--- src/rtl/dmem_port_arbiter_pkg.sv ---
// Shared types for the data-memory port arbiter: FSM state, default widths
// and the per-lane request record held across the serialised second access.
package legv8_mem_pkg;

    localparam int DEF_ADDR_W = 64;
    localparam int DEF_DATA_W = 64;

    typedef enum logic {
        IDLE   = 1'b0,
        SECOND = 1'b1
    } arb_state_e;

    typedef struct packed {
        logic                  we;
        logic [DEF_ADDR_W-1:0] addr;
        logic [DEF_DATA_W-1:0] wdata;
    } lane_req_t;

endpackage

--- src/rtl/dmem_port_arbiter_if.sv ---
// Bus between the arbiter and the single-ported Data_Memory (combinational read).
interface dmem_port_arbiter_if
    import legv8_mem_pkg::*;
#(
    parameter int ADDR_W = DEF_ADDR_W,
    parameter int DATA_W = DEF_DATA_W
);

    logic [ADDR_W-1:0] mem_address;
    logic [DATA_W-1:0] mem_data_in;
    logic              control_memwrite;
    logic              control_memread;
    logic [DATA_W-1:0] mem_data_out;

    modport master (
        output mem_address,
        output mem_data_in,
        output control_memwrite,
        output control_memread,
        input  mem_data_out
    );

    modport slave (
        input  mem_address,
        input  mem_data_in,
        input  control_memwrite,
        input  control_memread,
        output mem_data_out
    );

endinterface

--- src/rtl/dmem_port_arbiter.sv ---
// Serialises lane 0 / lane 1 accesses onto one Data_Memory port in program order,
// stalling one cycle on a dual request and returning registered load data.
module dmem_port_arbiter
    import legv8_mem_pkg::*;
#(
    parameter int ADDR_W = DEF_ADDR_W,
    parameter int DATA_W = DEF_DATA_W,
    parameter int CNT_W  = 16
) (
    input  logic                CLOCK,
    input  logic                RESET,
    input  logic                req_0,
    input  logic                req_1,
    input  logic                we_0,
    input  logic                we_1,
    input  logic [ADDR_W-1:0]   addr_0,
    input  logic [ADDR_W-1:0]   addr_1,
    input  logic [DATA_W-1:0]   wdata_0,
    input  logic [DATA_W-1:0]   wdata_1,
    input  logic                flush,
    output logic                stall,
    output logic                done_0,
    output logic                done_1,
    output logic [DATA_W-1:0]   rdata_0,
    output logic [DATA_W-1:0]   rdata_1,
    output logic [CNT_W-1:0]    conflict_count,
    dmem_port_arbiter_if.master mem
);

    arb_state_e        state_q, state_d;
    lane_req_t         hold_q, hold_d;
    logic              done_0_q, done_0_d;
    logic              done_1_q, done_1_d;
    logic [DATA_W-1:0] rdata_0_q, rdata_0_d;
    logic [DATA_W-1:0] rdata_1_q, rdata_1_d;
    logic [CNT_W-1:0]  cnt_q, cnt_d;

    logic              req_1_eff;
    logic [ADDR_W-1:0] mem_addr;
    logic [DATA_W-1:0] mem_wdata;
    logic              mem_rd;
    logic              mem_wr;

    function automatic logic [CNT_W-1:0] sat_inc(input logic [CNT_W-1:0] v);
        return (&v) ? v : v + 1'b1;
    endfunction

    // A flush kills the younger lane before it can cause a conflict.
    assign req_1_eff = req_1 & ~flush;

    always_comb begin
        state_d   = state_q;
        hold_d    = hold_q;
        cnt_d     = cnt_q;
        done_0_d  = 1'b0;
        done_1_d  = 1'b0;
        rdata_0_d = rdata_0_q;
        rdata_1_d = rdata_1_q;
        stall     = 1'b0;
        mem_addr  = '0;
        mem_wdata = '0;
        mem_rd    = 1'b0;
        mem_wr    = 1'b0;

        case (state_q)
            IDLE: begin
                if (req_0) begin
                    mem_addr  = addr_0;
                    mem_wdata = wdata_0;
                    mem_wr    = we_0;
                    mem_rd    = ~we_0;
                    done_0_d  = 1'b1;
                    if (!we_0) rdata_0_d = mem.mem_data_out;
                    if (req_1_eff) begin
                        stall        = 1'b1;
                        hold_d.we    = we_1;
                        hold_d.addr  = DEF_ADDR_W'(addr_1);
                        hold_d.wdata = DEF_DATA_W'(wdata_1);
                        state_d      = SECOND;
                        cnt_d        = sat_inc(cnt_q);
                    end
                end else if (req_1_eff) begin
                    mem_addr  = addr_1;
                    mem_wdata = wdata_1;
                    mem_wr    = we_1;
                    mem_rd    = ~we_1;
                    done_1_d  = 1'b1;
                    if (!we_1) rdata_1_d = mem.mem_data_out;
                end
            end
            SECOND: begin
                // Live lane inputs are ignored; only the held lane 1 access runs.
                state_d = IDLE;
                if (!flush) begin
                    mem_addr  = ADDR_W'(hold_q.addr);
                    mem_wdata = DATA_W'(hold_q.wdata);
                    mem_wr    = hold_q.we;
                    mem_rd    = ~hold_q.we;
                    done_1_d  = 1'b1;
                    if (!hold_q.we) rdata_1_d = mem.mem_data_out;
                end
            end
            default: state_d = IDLE;
        endcase

        // Reset also discards a pending SECOND access before it can write.
        if (!RESET) begin
            stall     = 1'b0;
            mem_addr  = '0;
            mem_wdata = '0;
            mem_rd    = 1'b0;
            mem_wr    = 1'b0;
        end
    end

    always_ff @(posedge CLOCK) begin
        if (!RESET) begin
            state_q   <= IDLE;
            hold_q    <= '0;
            done_0_q  <= 1'b0;
            done_1_q  <= 1'b0;
            rdata_0_q <= '0;
            rdata_1_q <= '0;
            cnt_q     <= '0;
        end else begin
            state_q   <= state_d;
            hold_q    <= hold_d;
            done_0_q  <= done_0_d;
            done_1_q  <= done_1_d;
            rdata_0_q <= rdata_0_d;
            rdata_1_q <= rdata_1_d;
            cnt_q     <= cnt_d;
        end
    end

    assign mem.mem_address      = mem_addr;
    assign mem.mem_data_in      = mem_wdata;
    assign mem.control_memread  = mem_rd;
    assign mem.control_memwrite = mem_wr;

    assign done_0         = done_0_q;
    assign done_1         = done_1_q;
    assign rdata_0        = rdata_0_q;
    assign rdata_1        = rdata_1_q;
    assign conflict_count = cnt_q;

endmodule

--- src/flat_wrapper.sv ---
// flat-port wrapper written by rule: the top's interface ports become plain ports
module dmem_port_arbiter_flat import legv8_mem_pkg::*;
#(
    parameter int ADDR_W = DEF_ADDR_W,
    parameter int DATA_W = DEF_DATA_W,
    parameter int CNT_W  = 16
)
  (CLOCK, RESET, req_0, req_1, we_0, we_1, addr_0, addr_1, wdata_0, wdata_1, flush, stall, done_0, done_1, rdata_0, rdata_1, conflict_count, mem_mem_address, mem_mem_data_in, mem_control_memwrite, mem_control_memread, mem_mem_data_out);
  dmem_port_arbiter_if #(.ADDR_W(ADDR_W), .DATA_W(DATA_W)) mem_i ();
  input  logic CLOCK;
  input  logic RESET;
  input  logic req_0;
  input  logic req_1;
  input  logic we_0;
  input  logic we_1;
  input  logic [ADDR_W-1:0] addr_0;
  input  logic [ADDR_W-1:0] addr_1;
  input  logic [DATA_W-1:0] wdata_0;
  input  logic [DATA_W-1:0] wdata_1;
  input  logic flush;
  output logic stall;
  output logic done_0;
  output logic done_1;
  output logic [DATA_W-1:0] rdata_0;
  output logic [DATA_W-1:0] rdata_1;
  output logic [CNT_W-1:0] conflict_count;
  output wire logic [$bits(mem_i.mem_address)-1:0] mem_mem_address;
  output wire logic [$bits(mem_i.mem_data_in)-1:0] mem_mem_data_in;
  output wire logic [$bits(mem_i.control_memwrite)-1:0] mem_control_memwrite;
  output wire logic [$bits(mem_i.control_memread)-1:0] mem_control_memread;
  input wire logic [$bits(mem_i.mem_data_out)-1:0] mem_mem_data_out;
  assign mem_mem_address = mem_i.mem_address;
  assign mem_mem_data_in = mem_i.mem_data_in;
  assign mem_control_memwrite = mem_i.control_memwrite;
  assign mem_control_memread = mem_i.control_memread;
  assign mem_i.mem_data_out = mem_mem_data_out;
  dmem_port_arbiter #(.ADDR_W(ADDR_W), .DATA_W(DATA_W), .CNT_W(CNT_W)) u_core (.CLOCK(CLOCK), .RESET(RESET), .req_0(req_0), .req_1(req_1), .we_0(we_0), .we_1(we_1), .addr_0(addr_0), .addr_1(addr_1), .wdata_0(wdata_0), .wdata_1(wdata_1), .flush(flush), .stall(stall), .done_0(done_0), .done_1(done_1), .rdata_0(rdata_0), .rdata_1(rdata_1), .conflict_count(conflict_count), .mem(mem_i));
endmodule
--- config.mk ---
export PLATFORM = ihp-sg13g2
export DESIGN_NAME = dmem_port_arbiter_flat
export DESIGN_NICKNAME = d
export VERILOG_FILES = /design/src/rtl/dmem_port_arbiter_pkg.sv /design/src/rtl/dmem_port_arbiter_if.sv /design/src/rtl/dmem_port_arbiter.sv /design/src/flat_wrapper.sv
export SDC_FILE = /design/constraint.sdc
export NUM_CORES = 1
export LEC_CHECK = 0
export BUFFER_PORTS_ARGS = -buffer_cell sg13g2_buf_2
export CORE_MARGIN = 20
export CORE_UTILIZATION = 35
export DETAILED_ROUTE_END_ITERATION = 10
export PLACE_DENSITY = 0.69
export SYNTH_ARGS = -nofsm -noshare
export SYNTH_HDL_FRONTEND = slang
export SYNTH_SLANG_ARGS = --single-unit
--- constraint.sdc ---
create_clock -name CLOCK -period 1.57 [get_ports CLOCK]
set_clock_uncertainty 0.2 [all_clocks]
set_input_delay 0.2355 -clock CLOCK [delete_from_list [all_inputs] [get_ports CLOCK]]
set_output_delay 0.2355 -clock CLOCK [all_outputs]
set_load 0.02 [all_outputs]
==> reports/qor.yml, run 1 <==
route:
  postRouteWirelength_mm: 90.9
  drc: 0
  drt-initial-drc-count: 1163
  wl_metal3_mm: 41.7
  detailed_route_wire_length_per_cell_um: 30.3
  metal4RoutedLength_mm: 5.28
  highest-signal-layer: "Metal5"
  firstDrtPassIters: 5
  routed_via_count_divided_by_cell_count: 5.72
  drtAntennaViolNets: 0
  vias_after_detailed_routing: 17160
  wl_metal2_mm: 43.8
global_route:
  grt_first_pass_wirelength_mm: 131
  grt_use_total_pct: 11.5
  grt_max_degree: 9
  globalRoute.totalOverflow: 0
  grt_antenna_before_repair: 0
  vias_in_the_first_global_route: 17011
pwr:
  power_density_nw_per_um2: 440
  irDropWorstVdd_mv: 10.7
  power_leakage_nw: 2360
yosys:
  yosys_most_used_dff: "sg13g2_dfrbpq_1"
  yosysWarningCount: 1
  syn-mean-instance-area_um2: 15.2
  synthDistinctLibCells: 35
  ys_seq_elements: 276
  synthesis.instances: 1731
  synth-seq-area-share_pct: 51.5
  area_of_the_mapped_netlist_um2: 26300
run:
  drv.max_cap_violation_count: 0
critical_path:
  criticalPathCategory: "register to output pin"
  worst_setup_path_start_kind: "register"
  timing.critical_path.slowest_cell_delay_ns: 0.19
  critical_path.most_common_cell: "sg13g2_buf_16"
  worst_setup_path_end_kind: "output pin"
  cp_top_family: "buffers and inverters"
  cp_cell_sequence: "buf_8 -> nand3b_1 -> buf_4 -> buf_16 -> buf_16 -> buf_16 -> o21ai_1 -> buf_2"
  critPathRequiredTime_ns: 1.13
  critPathMaxFanout: 7
  cp_slowest_cell: "sg13g2_dfrbpq_2"
  worst-path-buf-inv: 6
  worst_endpoint_data_arrival_time_ns: 1.36
floorplan:
  core_area_um2: 73400
  ios: 604
  fp.dieW_um: 314
  placement_rows: 71
  die_area_um2: 98500
  die_y_um: 314
  floorplan.initialDensity_pct: 35.8
  num_tap_cells: 0
finish:
  syn2layout_area_growth_pct: 59.6
  finish.utilization_pct: 57.1
  post_layout_nonfiller_instances: 2998
  nets: 3321
  fraction_of_final_layout_cells_sized_beyond_drive_strength_1_pct: 28.1
  antenna_cells: 0
clock_tree:
  cts.clk_slew.worst_paths_ns: 0.03
  tritoncts_clock_tree: "done"
  worst_skew_pair.late_latency_ns: 0.32
  cts_root_buf: "sg13g2_buf_8"
  cts_made_buffers: 44
  clk_path_buf_depth: 3
  tritoncts_num_sinks: 276
  htree_num_levels: 3
timing:
  whs_ns: 0.0633
  post-route-period-util_pct: 114
  fanout_violations: 0
  setup_viol: 129
  postLayoutSetupSlackWorst_ns: -0.225
  relSlewSlack_pct: 89.0
  max_freq_mhz: 557
  report.final.hold_viol_count: 0
  report.final.slew_viol_count: 0
  fin_tns_setup_ns: -20.82
  period_minus_slack_ns: 1.80
  max_slew.worst_pin.slew_ns: 0.275
  grt_setup_unrepaired: "yes"
hold_path:
  hp-class: "input port to register"
run_status:
  status: "finished, violations left"
  violations: "setup timing"
placement:
  routability_driven_placement_congestion_ratio: 0.647
  post-dp-hpwl_mm: 68.4
  placed_cells: 2736
  numPortBuffers: 603
  post-place-ws_ns: -0.166
## Yosys cell counts (2+ instances only)
| master | instances | area share, % |
|---|---|---|
| sg13g2_o21ai_1 | 260 | 9.0 |
| sg13g2_a21o_1 | 3 | 0.15 |
| sg13g2_dfrbpq_1 | 276 | 52 |
| sg13g2_nand2_1 | 333 | 9.2 |
| sg13g2_a21oi_1 | 262 | 9.1 |
| sg13g2_buf_1 | 64 | 1.8 |
| sg13g2_and3_1 | 3 | 0.15 |
| sg13g2_a22oi_1 | 129 | 5.3 |
| sg13g2_a221oi_1 | 3 | 0.17 |
| sg13g2_nand4_1 | 14 | 0.58 |
| sg13g2_nor3_1 | 6 | 0.21 |
| sg13g2_nand3_1 | 73 | 2.5 |
| sg13g2_nor4_1 | 4 | 0.17 |
| sg13g2_nor2_2 | 2 | 0.083 |
| sg13g2_buf_4 | 11 | 0.61 |
| sg13g2_and2_1 | 9 | 0.31 |
| sg13g2_buf_8 | 15 | 1.3 |
| sg13g2_nor2b_1 | 3 | 0.10 |
| sg13g2_and4_1 | 2 | 0.11 |
| sg13g2_buf_2 | 77 | 2.7 |
| sg13g2_nor4_2 | 4 | 0.33 |
| sg13g2_nor2_1 | 20 | 0.55 |
| sg13g2_inv_1 | 138 | 2.9 |
| sg13g2_mux2_1 | 9 | 0.62 |
## cell type report
type,count,area (um^2)
Multi-Input combinational cell,1147,10300
Sequential cell,276,13500
Clock inverter,1,10.9
Clock buffer,49,2030
Tie cell,276,2000
Timing Repair Buffer,1110,13300
Inverter,139,762
Fill cell,3746,31500
## placed cells by master (no fill, tap or decap), types with 2 or more instances in the layout
cell and count:
sg13g2_inv_4 2, sg13g2_tiehi 276, sg13g2_buf_1 143, sg13g2_inv_1 138, sg13g2_a221oi_1 3, sg13g2_nand2b_2 2, sg13g2_nor2_2 7, sg13g2_nand2_1 333
sg13g2_buf_16 64, sg13g2_buf_2 650, sg13g2_buf_4 24, sg13g2_nor3_1 5, sg13g2_and4_1 2, sg13g2_nor2b_1 2, sg13g2_dfrbpq_1 275, sg13g2_nor4_2 4
sg13g2_o21ai_1 260, sg13g2_mux2_1 9, sg13g2_a22oi_1 129, sg13g2_nor2_1 15, sg13g2_and3_1 3, sg13g2_nor4_1 4, sg13g2_dlygate4sd3_1 195, sg13g2_nand3_1 73
sg13g2_a21oi_1 261, sg13g2_buf_8 83, sg13g2_and2_1 9, sg13g2_nor3_2 2, sg13g2_nand4_1 14, sg13g2_a21o_1 2
## power by group
| group | switching [mW] | total, mW | internal [mW] |
|---|---|---|---|
| logic | 1.15 | 2.22 | 1.07 |
| clock network | 2.16 | 6.28 | 4.11 |
| registers | 0.107 | 9.93 | 9.82 |
| total | 3.42 | 18.4 | 15.0 |
## timing repair
item | in CTS | in global routing
setup endpoints to repair | 131 | 225
endpoints found under the hold margin | 259 | 0
hold buffers | 195 | 0
setup buffers | 14 | 6
pin swaps | 37 | 30
resized for setup | 86 | 52
## per-layer routing
layer   vias to the layer above  global-route usage (%)
Metal3                      799                    18.8
Metal5                        -                       0
Metal1                     8419                       -
Metal4                       16                   0.879
Metal2                     7926                    27.1
## path summary, 6_finish.rpt
| kind | startpoint | to | slack, ns | cells past startpoint |
|---|---|---|---|---|
| setup / recovery | u_core.state_q$_SDFF_PN0_ | mem_mem_data_in[20] | -0.23 | 8 |
| hold / removal | req_0 | u_core.state_q$_SDFF_PN0_ | 0.06 | 5 |
| setup reg to reg | u_core.state_q$_SDFF_PN0_ | u_core.conflict_count[8]$_SDFFE_PN0P_ | 0.07 | 7 |
| hold reg to reg | u_core.hold_q[24]$_SDFFE_PN0P_ | u_core.hold_q[24]$_SDFFE_PN0P_ | 0.10 | 2 |
## stage by stage
stage / cell area (um^2) / power, mW
3_3_place_gp: 35300 / 11.7
3_5_place_dp: 35300 / 11.7
4_1_cts: 41500 / 18.4
6_report: 41900 / 18.4
5_1_grt: 41900 / 18.9
2_1_floorplan: 28300 / 10.8
## worst register-to-register path, stage delays in order (launching register included)
cell and delay (ns):
sg13g2_dfrbpq_2 0.19, sg13g2_nand2b_2 0.12, sg13g2_buf_1 0.09, sg13g2_buf_8 0.09, sg13g2_or2_1 0.14, sg13g2_buf_4 0.11, sg13g2_nor4_1 0.23, sg13g2_mux2_1 0.21
## kinds of logic (layout without fill, tap and decap cells)
kind of cell	count (synthesis)	after routing	share of synthesized area, %
AOI/OAI and AO/OA	657	657	23.7
and+or+nand+nor	481	481	14.7
buffers and inverters	307	1299	9.46
DFF	276	276	51.5
muxes	9	9	0.622
other	1	276	0.0276
## sequential cells by signal, indices dropped and copies added, names as in the netlist
register               count
u_core.hold_q            129
u_core.rdata_1            64
u_core.state_q             1
u_core.done_0              1
u_core.rdata_0            64
u_core.done_1              1
u_core.conflict_count     16
No activity file was read; power rests on OpenSTA's default activity.
==> inputs of run 2 (changes only) <==
Settings changed: CORE_UTILIZATION 35 to 31, PLACE_DENSITY 0.69 to 0.63.
==> run 2 against run 1 <==
Compared with the run above:
- the flow still finishes with violations (setup timing)
- final cell count decreased by 0.27%
- final area grew 0.70%
- flip-flop and latch count unchanged
- sequential power about the same
- clock power up 8.0%
- clock-buffer cell count unchanged
- hold slack got worse by 0.0050 ns
- core utilization shrank 6.5 points
- die area rose by 11%
- sequential share of layout area down 0.22 points
- combinational power about the same
- critical endpoint is now mem_mem_data_in[54]
- highest routed layer unchanged
==> reports/qor.yml, run 2 (synthesis gave the netlist of run 1 again) <==
clock_tree:
  cts.clk_slew.worst_paths_ns: 0.03  # about the same
  cts_root_buf: "sg13g2_buf_16"
  tritoncts_clock_tree: "done"
  tritoncts_num_sinks: 276  # unchanged
  cts_made_buffers: 44  # unchanged
  htree_num_levels: 3  # unchanged
  worst_skew_pair.late_latency_ns: 0.27  # -0.05 ns
  clk_path_buf_depth: 3  # unchanged
finish:
  most_frequent_cells_in_the_layout: "sg13g2_buf_2 (667), sg13g2_nand2_1 (333), sg13g2_tiehi (276)"
  top_register: "u_core.hold_q"
  nets: 3313  # -0.24%
  antenna_cells: 0  # unchanged
  post_layout_nonfiller_instances: 2990  # -0.27%
  fill_cells: 4619  # +23%
  syn2layout_area_growth_pct: 60.7
  ff_latch_area_um2: 13500  # unchanged
  number_of_flip_flops_under_the_largest_register_name: 129  # unchanged
  finish.utilization_pct: 50.6  # -6.5 points
  fraction_of_final_layout_cells_sized_beyond_drive_strength_1_pct: 28.3  # +0.18 points
  multi_input_area_um2: 10300  # about the same
  most_common_cell_after_layout_fill_and_taps_aside: "sg13g2_buf_2"
global_route:
  globalRoute.totalOverflow: 0  # unchanged
  grt_antenna_before_repair: 0  # unchanged
  vias_in_the_first_global_route: 17219  # +1.2%
  grt_first_pass_wirelength_mm: 131  # +0.44%
  grt_use_total_pct: 10.5  # -1.0 points
  grt_max_degree: 9  # unchanged
critical_path:
  worst_endpoint_data_arrival_time_ns: 1.34  # -0.02 ns
  worst_setup_path_end_kind: "output pin"
  worst_setup_path_start_kind: "register"
  critPathRequiredTime_ns: 1.13  # about the same
  critPathMaxFanout: 8  # +1
  criticalPathCategory: "register to output pin"
floorplan:
  fp.dieW_um: 331  # +5.5%
  floorplan.initialDensity_pct: 31.5  # -4.3 points
  num_tap_cells: 0  # unchanged
  die_area_um2: 110000  # +11%
  placement_rows: 76  # +7.0%
  ios: 604  # unchanged
  core_area_um2: 83400  # +14%
  die_y_um: 331  # +5.5%
route:
  drtAntennaViolNets: 0  # unchanged
  detailed_route_wire_length_per_cell_um: 30.5  # +0.62%
  wl_metal2_mm: 43.5  # -0.78%
  vias_after_detailed_routing: 16806  # -2.1%
  firstDrtPassIters: 5  # unchanged
  drt-initial-drc-count: 1062  # -8.7%
  metal4RoutedLength_mm: 4.22  # -20%
  postRouteWirelength_mm: 91.2  # +0.35%
  drc: 0  # unchanged
  wl_metal3_mm: 43.4  # +4.1%
  routed_via_count_divided_by_cell_count: 5.62  # -1.8%
timing:
  postLayoutSetupSlackWorst_ns: -0.206  # +0.0188 ns
  post-route-period-util_pct: 113  # -1.2 points
  fin_tns_setup_ns: -14.81  # +6.00 ns
  setup_viol: 130  # +0.78%
  report.final.slew_viol_count: 0  # unchanged
  grt_setup_unrepaired: "yes"
  fanout_violations: 0  # unchanged
  max_slew.worst_pin.slew_ns: 0.289  # +0.0144 ns
  period_minus_slack_ns: 1.78  # -0.0188 ns
  max_freq_mhz: 563  # +1.1%
  relSlewSlack_pct: 88.5  # -0.57 points
  report.final.hold_viol_count: 0  # unchanged
pwr:
  irDropWorstVdd_mv: 27.2  # +160%
  power_density_nw_per_um2: 448  # +1.9%
  post-layout-total-power_mw: 18.9  # +2.6%
  power_leakage_nw: 2950  # +25%
placement:
  post-dp-hpwl_mm: 72.3  # +5.6%
  placed_cells: 2729  # -0.26%
  numPortBuffers: 603  # unchanged
  routability_driven_placement_congestion_ratio: 0.642  # -0.79%
  post-place-ws_ns: -0.193  # -0.0270 ns
run_status:
  status: "finished, violations left"
  violations: "setup timing"
run:
  drv.max_cap_violation_count: 0  # unchanged
hold_path:
  hp-class: "input port to register"
## run 2: final timing paths
| path | startpoint | endpoint | slack [ns] | cells past startpoint |
|---|---|---|---|---|
| setup reg to reg | u_core.state_q$_SDFF_PN0_ | u_core.hold_q[16]$_SDFFE_PN0P_ | 0.08 | 8 |
| hold / removal | RESET | u_core.conflict_count[15]$_SDFFE_PN0P_ | 0.06 | 4 |
| setup / recovery | u_core.state_q$_SDFF_PN0_ | mem_mem_data_in[54] | -0.21 | 9 |
| hold reg to reg | u_core.hold_q[88]$_SDFFE_PN0P_ | u_core.hold_q[88]$_SDFFE_PN0P_ | 0.10 | 2 |
## run 2: where the power goes
part	switching [mW]	internal, mW
clock	2.23	4.54
combinational	1.14	1.05
sequential	0.110	9.83
## run 2: critical path, stage by stage, from the launching register on
cell and delay, ns:
sg13g2_dfrbpq_2 0.19, sg13g2_buf_8 0.07, sg13g2_nand3b_1 0.10, sg13g2_buf_4 0.11
sg13g2_buf_16 0.09, sg13g2_buf_2 0.08, sg13g2_buf_8 0.08, sg13g2_buf_8 0.08
sg13g2_o21ai_1 0.12, sg13g2_buf_2 0.14
## run 2: final cells by class
type / instances / area share (%)
clock inverter: 1 / 0.0258
multi-input combinational: 1147 / 24.4
timing repair buffer: 1102 / 31.8
tie: 276 / 4.75
clock buffer: 49 / 5.27
sequential: 276 / 32.0
inverter: 139 / 1.81
## run 2: layer usage
metal | up-vias | share of wire (%) | global-route usage [%]
Metal1 | 8399 | - | -
Metal4 | 12 | 4.6 | 0.791
Metal5 | - | 0.11 | 0.00945
Metal2 | 7808 | 48 | 23.7
Metal3 | 587 | 48 | 18.0
## run 2: repair_timing
item | CTS | global route
gates resized for setup | 79 | 62
pin swaps | 20 | 68
endpoints found under the setup margin | 133 | 208
endpoints found under the hold margin | 259 | 0
hold buffers | 195 | 0
setup buffers | 6 | 12
## run 2: stage by stage
stage,instance area (um^2),hold WS [ns]
floorplan,28300,0.0787
global placement,35200,0.0875
global route,42200,0.0397
finish,42200,0.0584
CTS,41400,0.00581
detailed placement,35200,0.0941
